[src/rtl/cb_cfg_pkg.sv]
// Shared encodings and sizing helpers for the connection-block configuration loader.
package cb_cfg_pkg;

  typedef enum logic [2:0] {
    ST_IDLE   = 3'd0,
    ST_SHIFT  = 3'd1,
    ST_PARITY = 3'd2,
    ST_COMMIT = 3'd3,
    ST_ERROR  = 3'd4
  } cfg_state_t;

  localparam int SEL_W_DEF  = 10;
  localparam int NUM_CB_DEF = 4;

  // Bit counter must be able to hold TOT itself, not just TOT-1.
  function automatic int cnt_width(input int tot);
    return (tot < 1) ? 1 : $clog2(tot + 1);
  endfunction

endpackage

[src/rtl/cb_cfg_shreg.sv]
// TOT-bit shadow shift register, MSB-first fill; with CFG_PARITY_EN it also
// keeps a running even-parity bit over everything shifted since the last clear.
module cb_cfg_shreg #(
  parameter int TOT = 40
) (
  input  logic           clk,
  input  logic           rst_n,
  input  logic           clr,
  input  logic           shift_en,
  input  logic           din,
  output logic [TOT-1:0] q
`ifdef CFG_PARITY_EN
  ,
  output logic           par
`endif
);

  always_ff @(posedge clk or negedge rst_n) begin
    if (!rst_n) begin
      q <= '0;
    end else if (clr) begin
      q <= '0;
    end else if (shift_en) begin
      q <= {q[TOT-2:0], din};
    end
  end

`ifdef CFG_PARITY_EN
  always_ff @(posedge clk or negedge rst_n) begin
    if (!rst_n) begin
      par <= 1'b0;
    end else if (clr) begin
      par <= 1'b0;
    end else if (shift_en) begin
      par <= par ^ din;
    end
  end
`endif

endmodule

[src/rtl/cb_cfg_loader.sv]
// Serial config loader: shifts a frame into a shadow register and commits it atomically
// to sel_out. Define CFG_PARITY_EN to add a trailing even-parity bit and the error state.
//
// state     | meaning
// ----------+------------------------------------------------
// ST_IDLE   | waiting for cfg_start, serial input ignored
// ST_SHIFT  | accepting data bits into the shadow register
// ST_PARITY | accepting the frame-check bit (parity build only)
// ST_COMMIT | one cycle, shadow copied to sel_out on exit
// ST_ERROR  | parity mismatch, cfg_err held until next cfg_start
module cb_cfg_loader
  import cb_cfg_pkg::*;
#(
  parameter int SEL_W  = SEL_W_DEF,
  parameter int NUM_CB = NUM_CB_DEF
) (
  input  logic                    clk,
  input  logic                    rst_n,
  input  logic                    cfg_start,
  input  logic                    cfg_valid,
  input  logic                    cfg_bit,
  output logic                    cfg_ready,
  output logic                    cfg_busy,
  output logic                    cfg_done,
  output logic                    cfg_err,
  output logic [NUM_CB*SEL_W-1:0] sel_out
);

  localparam int TOT = NUM_CB * SEL_W;
  localparam int CW  = cnt_width(TOT);
  localparam logic [CW-1:0] LAST = CW'(TOT - 1);

  cfg_state_t     state, state_nxt;
  logic [CW-1:0]  count;
  logic [TOT-1:0] shadow;
  logic           start_ok;
  logic           data_acc;

  assign cfg_ready = (state == ST_SHIFT) || (state == ST_PARITY);
  assign cfg_busy  = (state != ST_IDLE);

  // A start landing on the commit cycle is dropped so the commit always completes.
  assign start_ok  = cfg_start && (state != ST_COMMIT);
  assign data_acc  = (state == ST_SHIFT) && cfg_valid && !cfg_start;

`ifdef CFG_PARITY_EN
  logic par;
  logic par_acc;

  assign par_acc = (state == ST_PARITY) && cfg_valid && !cfg_start;

  cb_cfg_shreg #(.TOT(TOT)) u_shreg (
    .clk      (clk),
    .rst_n    (rst_n),
    .clr      (start_ok),
    .shift_en (data_acc),
    .din      (cfg_bit),
    .q        (shadow),
    .par      (par)
  );
`else
  cb_cfg_shreg #(.TOT(TOT)) u_shreg (
    .clk      (clk),
    .rst_n    (rst_n),
    .clr      (start_ok),
    .shift_en (data_acc),
    .din      (cfg_bit),
    .q        (shadow)
  );
`endif

  always_comb begin
    state_nxt = state;
    case (state)
      ST_IDLE: begin
        if (cfg_start) state_nxt = ST_SHIFT;
      end
      ST_SHIFT: begin
        if (cfg_start) begin
          state_nxt = ST_SHIFT;
        end else if (data_acc && (count == LAST)) begin
`ifdef CFG_PARITY_EN
          state_nxt = ST_PARITY;
`else
          state_nxt = ST_COMMIT;
`endif
        end
      end
`ifdef CFG_PARITY_EN
      ST_PARITY: begin
        if (cfg_start) begin
          state_nxt = ST_SHIFT;
        end else if (par_acc) begin
          state_nxt = (cfg_bit == par) ? ST_COMMIT : ST_ERROR;
        end
      end
      ST_ERROR: begin
        if (cfg_start) state_nxt = ST_SHIFT;
      end
`endif
      ST_COMMIT: state_nxt = ST_IDLE;
      default:   state_nxt = ST_IDLE;
    endcase
  end

  always_ff @(posedge clk or negedge rst_n) begin
    if (!rst_n) begin
      state <= ST_IDLE;
    end else begin
      state <= state_nxt;
    end
  end

  always_ff @(posedge clk or negedge rst_n) begin
    if (!rst_n) begin
      count <= '0;
    end else if (start_ok) begin
      count <= '0;
    end else if (data_acc) begin
      count <= count + 1'b1;
    end
  end

  always_ff @(posedge clk or negedge rst_n) begin
    if (!rst_n) begin
      sel_out  <= '0;
      cfg_done <= 1'b0;
    end else begin
      cfg_done <= (state == ST_COMMIT);
      if (state == ST_COMMIT) sel_out <= shadow;
    end
  end

`ifdef CFG_PARITY_EN
  always_ff @(posedge clk or negedge rst_n) begin
    if (!rst_n) begin
      cfg_err <= 1'b0;
    end else if (start_ok) begin
      cfg_err <= 1'b0;
    end else if (par_acc && (cfg_bit != par)) begin
      cfg_err <= 1'b1;
    end
  end
`else
  assign cfg_err = 1'b0;
`endif

endmodule

[config.mk]
export PLATFORM = ihp-sg13g2
export DESIGN_NAME = cb_cfg_loader
export DESIGN_NICKNAME = d
export VERILOG_FILES = /design/src/rtl/cb_cfg_pkg.sv /design/src/rtl/cb_cfg_shreg.sv /design/src/rtl/cb_cfg_loader.sv
export SDC_FILE = /design/constraint.sdc
export NUM_CORES = 1
export LEC_CHECK = 0
export ABC_AREA = 1
export BUFFER_PORTS_ARGS = -buffer_cell sg13g2_buf_2
export CAP_MARGIN = 20
export CORE_ASPECT_RATIO = 0.7
export CORE_MARGIN = 30
export CORE_UTILIZATION = 41
export CTS_CLUSTER_SIZE = 7
export DETAILED_ROUTE_END_ITERATION = 10
export PLACE_DENSITY_LB_ADDON = 0.2
export SLEW_MARGIN = 0
export SYNTH_ARGS = -nofsm -noshare
export SYNTH_HDL_FRONTEND = slang
export SYNTH_HIERARCHICAL = 1
export SYNTH_SLANG_ARGS = --single-unit
[constraint.sdc]
create_clock -name clk -period 1 [get_ports clk]
set_input_delay 0.25 -clock clk [delete_from_list [all_inputs] [get_ports clk]]
set_output_delay 0.25 -clock clk [all_outputs]
set_load 0.05 [all_outputs]
Yosys cells after proc, flatten, opt, wreduce, memory -nomap -nowiden
Index checks and enable logic that the tools add are counted.
{"block": "word_totals", "reg_bits": 90, "latch_bits": 0, "ram_bits": 0, "rom_bits": 0, "in_bits": 5, "elab_cells": 31, "n_memories": 0}
{"block": "classes", "add_sub_neg": 1, "n_mul": 0, "div_mod_pow": 0, "magnitude_cmp": 0, "n_eq_ne": 7, "shift": 0, "n_mux": 8, "bitwise_logic": 0, "reduce_logical": 10}
{"op": "$mux W40", "n": 2}
{"op": "$mux W6", "n": 2}
{"op": "$mux W3", "n": 3}
{"op": "$add A6 B1 Y6 const B", "n": 1}
{"op": "$eq A3 B2 Y1 const B", "n": 2}
{"op": "$eq A6 B6 Y1 const B", "n": 1}
{"op": "$ne A3 B2 Y1 const B", "n": 2}
{"op": "$pmux W3 S2", "n": 1}
{"op": "$logic_and A1 B1 Y1", "n": 4}
{"op": "$eq A3 B1 Y1 const B", "n": 1}
{"op": "$logic_not A3 Y1", "n": 1}
{"op": "$reduce_bool A3 Y1", "n": 1}
{"op": "$ne A2 B2 Y1 const B", "n": 1}
{"op": "$reduce_and A2 Y1", "n": 1}
{"op": "$reduce_bool A2 Y1", "n": 1}
{"op": "$logic_not A1 Y1", "n": 1}
{"op": "$logic_or A1 B1 Y1", "n": 1}

Logic depth before layout (Yosys ltp)
Gate-level depths: netlist of run 1.
{"block": "logic_depth", "ltp_word": 7, "ltp_mapped": 9, "depth_no_buf": 6}

By module
The synthesis of run 1 kept the hierarchy.
{"module": "cb_cfg_loader", "instances": 1, "cells_per_inst": 145, "area_each_um2": 3692.3, "seq_area_each_um2": 2400.5}
{"module": "cb_cfg_shreg", "instances": 1, "cells_per_inst": 175, "area_each_um2": 3385.7, "seq_area_each_um2": 1959.6}

Worst setup path before layout of run 1
OpenSTA, ideal clock, no wires.
{"block": "synth_path", "path_kind": "input -> register", "start": "in cfg_start", "end": "reg u_shreg.q[29]", "setup_ns": 0.119, "arrival_time_ns": 0.892, "required_time_ns": 0.881, "path_slack_ns": -0.011, "stages": 8, "path_cell_list": "nor2_2 nand3_1 buf_4 inv_1 buf_8 buf_1 nand3_1 nand2_2"}
{"block": "synth_between", "elab_chain_cells": 3, "elab_cells_between_ends": 5, "cone_classes": "mux: 1; reduce/logical: 4"}
{"item": "from (decl)", "line": "cb_cfg_loader.sv:19", "rtl": "input logic cfg_start,"}
{"item": "$logic_not A1 Y1", "line": "cb_cfg_loader.sv:44", "rtl": "assign data_acc = (state == ST_SHIFT) && cfg_valid && !cfg_start;"}
{"item": "$logic_and A1 B1 Y1", "line": "cb_cfg_loader.sv:44"}
{"item": "named net data_acc", "line": "cb_cfg_loader.sv:37", "rtl": "logic data_acc;"}
{"item": "$reduce_bool A2 Y1 (no source line)"}
{"item": "to (signal assigned)", "line": "cb_cfg_shreg.sv:24", "rtl": "q <= {q[TOT-2:0], din};"}
{"item": "to (decl)", "line": "cb_cfg_shreg.sv:11", "rtl": "output logic [TOT-1:0] q"}
The timed path passes the listed nets, and every way through them passes these cells.
A chain may end at the register's enable or synchronous reset.

Worst setup path in the final report of run 1
{"block": "layout_path", "start": "reg state[0]", "end": "out cfg_ready"}
{"block": "layout_between", "elab_chain_cells": 2, "elab_cells_between_ends": 3, "cone_classes": "eq/ne: 2; reduce/logical: 1"}
{"item": "from (decl)", "line": "cb_cfg_loader.sv:33", "rtl": "cfg_state_t state, state_nxt;"}
{"item": "from (signal assigned)", "line": "cb_cfg_loader.sv:110", "rtl": "state <= state_nxt;"}
{"item": "$eq A3 B1 Y1 / $eq A3 B2 Y1 (equally long branches)", "line": "cb_cfg_loader.sv:39", "rtl": "assign cfg_ready = (state == ST_SHIFT) || (state == ST_PARITY);"}
{"item": "$logic_or A1 B1 Y1 (*)", "line": "cb_cfg_loader.sv:39"}
{"item": "to (decl)", "line": "cb_cfg_loader.sv:22", "rtl": "output logic cfg_ready,"}
Mark *: on every way between the ends. The rest lies on a longest branch, timed or not.

==> reports/qor.yml, run 1 <==
routing:
  drt-pass1-iter-count: 4
  vias_per_cell: 5.568
  drt-total-wl_um: 11010
  initialDrtViolationCount: 58
  routedWlPerCell_um: 25.30
  drtAntennaViolNets: 0
  drc: 0
  vias: 2422
sta:
  slew_headroom: 0.9234
  fanout_violations: 1
  holdWs_ns: 0.1333
  slew_violations: 0
  timing.final.ws_setup_ns: -0.1009
  hold_violations: 0
  period_needed_ns: 1.101
  skew_ns: 0.01207
  worst_pin_slew_ns: 0.1921
  rsz0062_at_grt: "true"
  finalCritPeriodShare: 1.101
  setup_viol: 37
  fmax_mhz: 908.4
die:
  chipHeight_um: 169.9
  floorplan.initialDensity: 0.4126
  die_x_um: 217.0
  design.die.area_um2: 36880
  rows: 29
  core_um2: 17150
  taps: 0
  ioPinCount: 49
run:
  cap_viol_max_count: 0
yosys:
  synth_most_common_cell: "dfrbpq_1"
  synth_top_area_frac: 0.6160
  synth_warnings: 4
  syn_nets: 325
  netlist_top_cells_count: "dfrbpq_1, nand2_2, nand3_1, mux2_1"
  synth-main-ff-cell: "dfrbpq_1"
  synthTopCellsByArea: "dfrbpq_1, nand2_2, mux2_1"
  synth_area_um2: 7078
  yosysSeqAreaShare: 0.6160
  syn_inst: 320
  synth_top_area_cell: "dfrbpq_1"
  synth_cell_type_count: 22
  postSynthAreaPerCell_um2: 22.12
  synth-seq-cells: 89
finish:
  syn2layout_area_growth_pct: 27.40
  final_nets: 435
  antenna_cells: 0
  drive_gt1_frac: 0.4575
  final_util: 0.5257
  final_cells: 435
run_status:
  status: "finished, violations left"
  violations: "max-fanout violations, negative setup slack"
place:
  pre_cts_slack_ns: -0.1280
  port_buffers: 47
  globalplace.congestion: 0.4946
  placed_cells: 403
  dp_hpwl_um: 8287
setup_path:
  required_ns: 0.75
  path_common_cell: "buf_8"
  critPathMaxStageDelay_ns: 0.20
  crit_path_end_kind: "output pin"
  path_buf_inv: 2
  worstSetupPathType: "flop to output pin"
  startpoint_type: "flop"
  cp_top_family: "flip-flops"
  arrival_ns: 0.85
  cp_cell_sequence: "nand2_2, buf_8, and2_1, buf_8"
  slowest_stage: "dfrbpq_2"
  cp_max_fo: 4
global_routing:
  grt-ovfl-total: 0
  grt_pass1_wl_um: 17420
  grt_max_degree: 17
  grt_pass1_vias: 2679
  grt_use_total: 0.04193
  antenna_found_initial: 0
clock_network:
  clk_root_buffer_cell: "buf_8"
  clkLatencyLatePin_ns: 0.30
  clkTransAtPathRegs_ns: 0.03
  clockBufferDepth: 2
  htreeDepth: 4
  numClockSinks: 89
  cts_buffers: 17
  cts_tree: "built"
power_and_ir_drop:
  swShare: 0.1426
  p_sw_mw: 1.227
  vdd_drop_max_mv: 15.98
  p_leak_nw: 591.6
  power_frac_comb: 0.034
  cell_internal_pwr_mw: 7.380
  total_power_mw: 8.607
  power.density_nw_per_um2: 954.5
  clkPwrFrac: 0.405
  seq_power_share: 0.561
hold_path:
  hold_path_class: "primary input to flop"
==> worst min-delay path, cell delays in order <==
cell     delay [ns]
buf_2          0.06
nand3_1        0.05
nand2_2        0.04
==> path summary, 6_finish.rpt <==
| kind | from | cells past startpoint | slack (ns) | end |
|---|---|---|---|---|
| worst max-delay path | state[0]$_DFFE_PN0P_ | 4 | -0.10 | cfg_ready |
| worst min-delay path | cfg_bit | 3 | 0.13 | u_shreg/q[0]$_DFFE_PN0P_ |
| worst max register to register | state[1]$_DFFE_PN0P_ | 10 | -0.03 | u_shreg/q[11]$_DFFE_PN0P_ |
| worst min register to register | u_shreg/q[39]$_DFFE_PN0P_ | 2 | 0.29 | u_shreg/q[39]$_DFFE_PN0P_ |
| max in group asynchronous | rst_n | 3 | 0.49 | state[0]$_DFFE_PN0P_ |
| min in group asynchronous | rst_n | 1 | 0.20 | u_shreg/q[11]$_DFFE_PN0P_ |
==> stage by stage <==
stage | instance area (um^2) | setup TNS [ns]
after floorplan | 7087 | 0
after global placement | 7887 | -3.081
after detailed placement | 7887 | -4.107
after CTS | 8976 | -0.5349
after global routing | 9018 | -4.562
final | 9018 | -0.7667
==> logic make-up after synthesis <==
family	count (synthesis)	share of synthesized area
AND/OR/NAND/NOR	154	0.2187
flip-flops	89	0.6160
multiplexers	40	0.1025
buffers and inverters	31	0.05383
AO/OA/AOI/OAI	5	0.007947
other	1	0.001025
==> flip-flops by register name, indices dropped and copies added, names as in the netlist <==
signal	count
cfg_done	1
count	6
sel_out	40
state	2
u_shreg/q	40
==> repair_timing <==
item,CTS,global route
pin swaps,3,1
cloned,0,0
hold buffers,0,0
gates resized for setup,28,5
hold endpoints to repair,0,0
endpoints found under the setup margin,48,46
setup buffers,8,0
==> power by group through the flow <==
stage	Sequential, mW	Combinational [mW]	Clock [mW]
detailed placement	4.87	0.237	0
finish	4.83	0.293	3.49
global route	4.82	0.313	3.68
floorplan	4.87	0.100	0
global placement	4.87	0.235	0
CTS	4.82	0.286	3.56
==> cell type report <==
type,count,area [um^2]
multi-input combinational,199,2330
tie,1,7.258
inverter,11,72.58
clock buffer,17,749.3
sequential,89,4364
clock inverter,7,38.10
fill,906,8136
timing repair buffer,111,1457
==> layout by cell type (no fill, tap or decap) <==
cell and n:
dfrbpq_1 87, nand2_2 84, buf_2 57, nand3_1 44, mux2_1 40, buf_1 26, buf_8 22, buf_16 21
inv_1 15, nand2_1 8, nor2_2 3, nor2b_2 3, nor2_1 3, nor3_1 3, nor2b_1 3, inv_4 2
a21oi_2 2, a21oi_1 2, buf_4 2, dfrbpq_2 2, nand2b_1 1, inv_2 1, and2_1 1, o21ai_1 1
nand4_1 1, tielo 1
==> routing by layer <==
layer   up-vias  routed length, um  GRT usage
Metal4        0                 22          0
Metal2     1059               5604    0.09393
Metal5        -                  0          0
Metal3        6               5379    0.07569
Metal1     1357                  -          -
(Power assumes the default switching activity.)
==> inputs of run 2 (changes only) <==
Settings changed: CTS_BUF_LIST from default to sg13g2_buf_16.
==> run 2 against run 1 <==
  * The run still ends with max-fanout violations, negative setup slack unresolved
  * Non-clock buffer count is 1 lower
  * Clock power rose by 2%
  * Worst setup slack better by 0.084 ns
  * Flip-flop and latch count is the same
  * Cell area about the same
  * Sequential share of layout area about the same
  * First-iteration DRC count is 26% higher
  * Largest cell class unchanged
  * Largest power group unchanged
  * Highest routed layer is now Metal5
==> reports/qor.yml, run 2 (synthesized netlist as in run 1, its figures left out) <==
setup_path:
  worstSetupPathType: "flop to output pin"
  arrival_ns: 0.77  # -0.08 ns
  critPathMaxStageDelay_ns: 0.20  # about the same
  cp_cell_sequence: "buf_1, nand2b_1, and2_1, buf_8"
  required_ns: 0.75  # about the same
  cp_max_fo: 3  # -1
  slowest_stage: "dfrbpq_2"
  startpoint_type: "flop"
  crit_path_end_kind: "output pin"
sta:
  hold_violations: 0  # unchanged
  worst_pin_slew_ns: 0.1921  # +0.00002575 ns
  timing.final.ws_setup_ns: -0.01704  # +0.08384 ns
  holdWs_ns: 0.2149  # +0.08158 ns
  skew_ns: 0.01328  # +0.001211 ns
  final.setup.tns_ns: -0.01704  # +0.7496 ns
  slew_violations: 0  # unchanged
  setup_viol: 1  # -97%
  rsz0062_at_grt: "true"
  fanout_violations: 1  # unchanged
  period_needed_ns: 1.017  # -0.08384 ns
  fmax_mhz: 983.2  # +8.2%
  finalCritPeriodShare: 1.017  # -0.08384
  slew_headroom: 0.9234  # about the same
place:
  placed_cells: 403  # unchanged
  port_buffers: 47  # unchanged
  globalplace.congestion: 0.4946  # unchanged
  dp_hpwl_um: 8287  # unchanged
  pre_cts_slack_ns: -0.1280  # unchanged
clock_network:
  clkLatencyLatePin_ns: 0.22  # -0.08 ns
  clockBufferDepth: 2  # unchanged
  htreeDepth: 4  # unchanged
  clk_root_buffer_cell: "buf_16"
  numClockSinks: 89  # unchanged
  cts_tree: "built"
  cts_hold_buf: 0  # unchanged
  clkTransAtPathRegs_ns: 0.03  # about the same
  cts_buffers: 17  # unchanged
routing:
  drc: 0  # unchanged
  drtAntennaViolNets: 0  # unchanged
  drt-total-wl_um: 11010  # about the same
  vias_per_cell: 5.567  # about the same
  initialDrtViolationCount: 73  # +26%
  drt-pass1-iter-count: 4  # unchanged
  vias: 2416  # -0.25%
  routedWlPerCell_um: 25.37  # +0.27%
power_and_ir_drop:
  vdd_drop_max_mv: 28.64  # +79%
  power.density_nw_per_um2: 963.2  # +0.91%
  p_leak_nw: 591.6  # about the same
die:
  core_um2: 17150  # unchanged
  floorplan.initialDensity: 0.4126  # unchanged
  die_x_um: 217.0  # unchanged
  ioPinCount: 49  # unchanged
  taps: 0  # unchanged
  chipHeight_um: 169.9  # unchanged
  design.die.area_um2: 36880  # unchanged
  rows: 29  # unchanged
finish:
  layout_common_cells: "dfrbpq_1, nand2_2, buf_2"
  drive_gt1_frac: 0.4562  # -0.001250
  final_nets: 434  # -0.23%
  final_util: 0.5254  # about the same
  largestRegisters: "sel_out: 40 flops, u_shreg/q: 40 flops, count: 6 flops"
  syn2layout_area_growth_pct: 27.33  # about the same
  layout.cells.most_common: "dfrbpq_1"
  antenna_cells: 0  # unchanged
  final_cells: 434  # -0.23%
global_routing:
  grt-ovfl-total: 0  # unchanged
  grt_pass1_wl_um: 17210  # -1.2%
  antenna_found_initial: 0  # unchanged
  grt_use_total: 0.04141  # -0.0005212
  grt_max_degree: 17  # unchanged
  grt_pass1_vias: 2659  # -0.75%
run:
  cap_viol_max_count: 0  # unchanged
hold_path:
  hold_path_class: "primary input to flop"
run_status:
  violations: "max-fanout violations, negative setup slack"
  status: "finished, violations left"
==> run 2: cell count changes in the layout (fill, tap and decap cells not counted) <==
| cell | previous run | this run |
|---|---|---|
| buf_8 | 22 | 20 |
| inv_2 | 1 | 3 |
| buf_1 | 26 | 27 |
| buf_16 | 21 | 22 |
| buf_2 | 57 | 56 |
| inv_1 | 15 | 14 |
| inv_4 | 2 | 1 |
==> run 2: power breakdown <==
group	total (mW)	internal, mW	switching, mW
registers	4.83	4.83	0.00471
clock network	3.55	2.47	1.08
logic	0.296	0.149	0.147
==> run 2: path summary, 6_finish.rpt <==
check / startpoint / endpoint / slack, ns / depth (start not counted)
min: cfg_bit / u_shreg/q[0]$_DFFE_PN0P_ / 0.21 / 3
max in group asynchronous: rst_n / state[0]$_DFFE_PN0P_ / 0.41 / 3
max: state[1]$_DFFE_PN0P_ / cfg_ready / -0.02 / 4
min in group asynchronous: rst_n / u_shreg/q[11]$_DFFE_PN0P_ / 0.28 / 1
min reg2reg: u_shreg/q[39]$_DFFE_PN0P_ / u_shreg/q[39]$_DFFE_PN0P_ / 0.29 / 2
max reg2reg: state[1]$_DFFE_PN0P_ / u_shreg/q[11]$_DFFE_PN0P_ / 0.02 / 9
==> run 2: what timing repair did <==
action | in CTS | in global routing
endpoints found under the hold margin | 0 | 0
resized for setup | 9 | 21
pin swaps | 1 | 3
endpoints found under the setup margin | 46 | 38
cloned | 0 | 0
setup buffers | 3 | 4
==> run 2: final cells by class <==
class                           instances  area (um^2)
Tie cell                                1        7.258
Clock inverter                          7        38.10
Sequential cell                        89         4364
Multi-Input combinational cell        199         2330
Fill cell                             904         8141
Clock buffer                           17        771.1
Timing Repair Buffer                  110         1432
Inverter                               11        70.76
==> run 2: stage by stage <==
step	instance area [um^2]	total power, mW
after floorplan	7087	4.969
after global placement	7887	5.103
after detailed placement	7887	5.105
after CTS	8778	8.689
after global routing	9012	8.879
final	9012	8.680
==> run 2: critical path, delay by kind of cell (launching register included) <==
kind	cells	cell delay [ns]
buffers and inverters	2	0.17
DFF	1	0.20
and+or+nand+nor	2	0.19
==> run 2: metal layers <==
layer	global-route usage	vias up	routed length (um)
Metal5	0	-	5
Metal4	0	2	7
Metal3	0.07532	4	5380
Metal2	0.09201	1056	5617
Metal1	-	1354	-
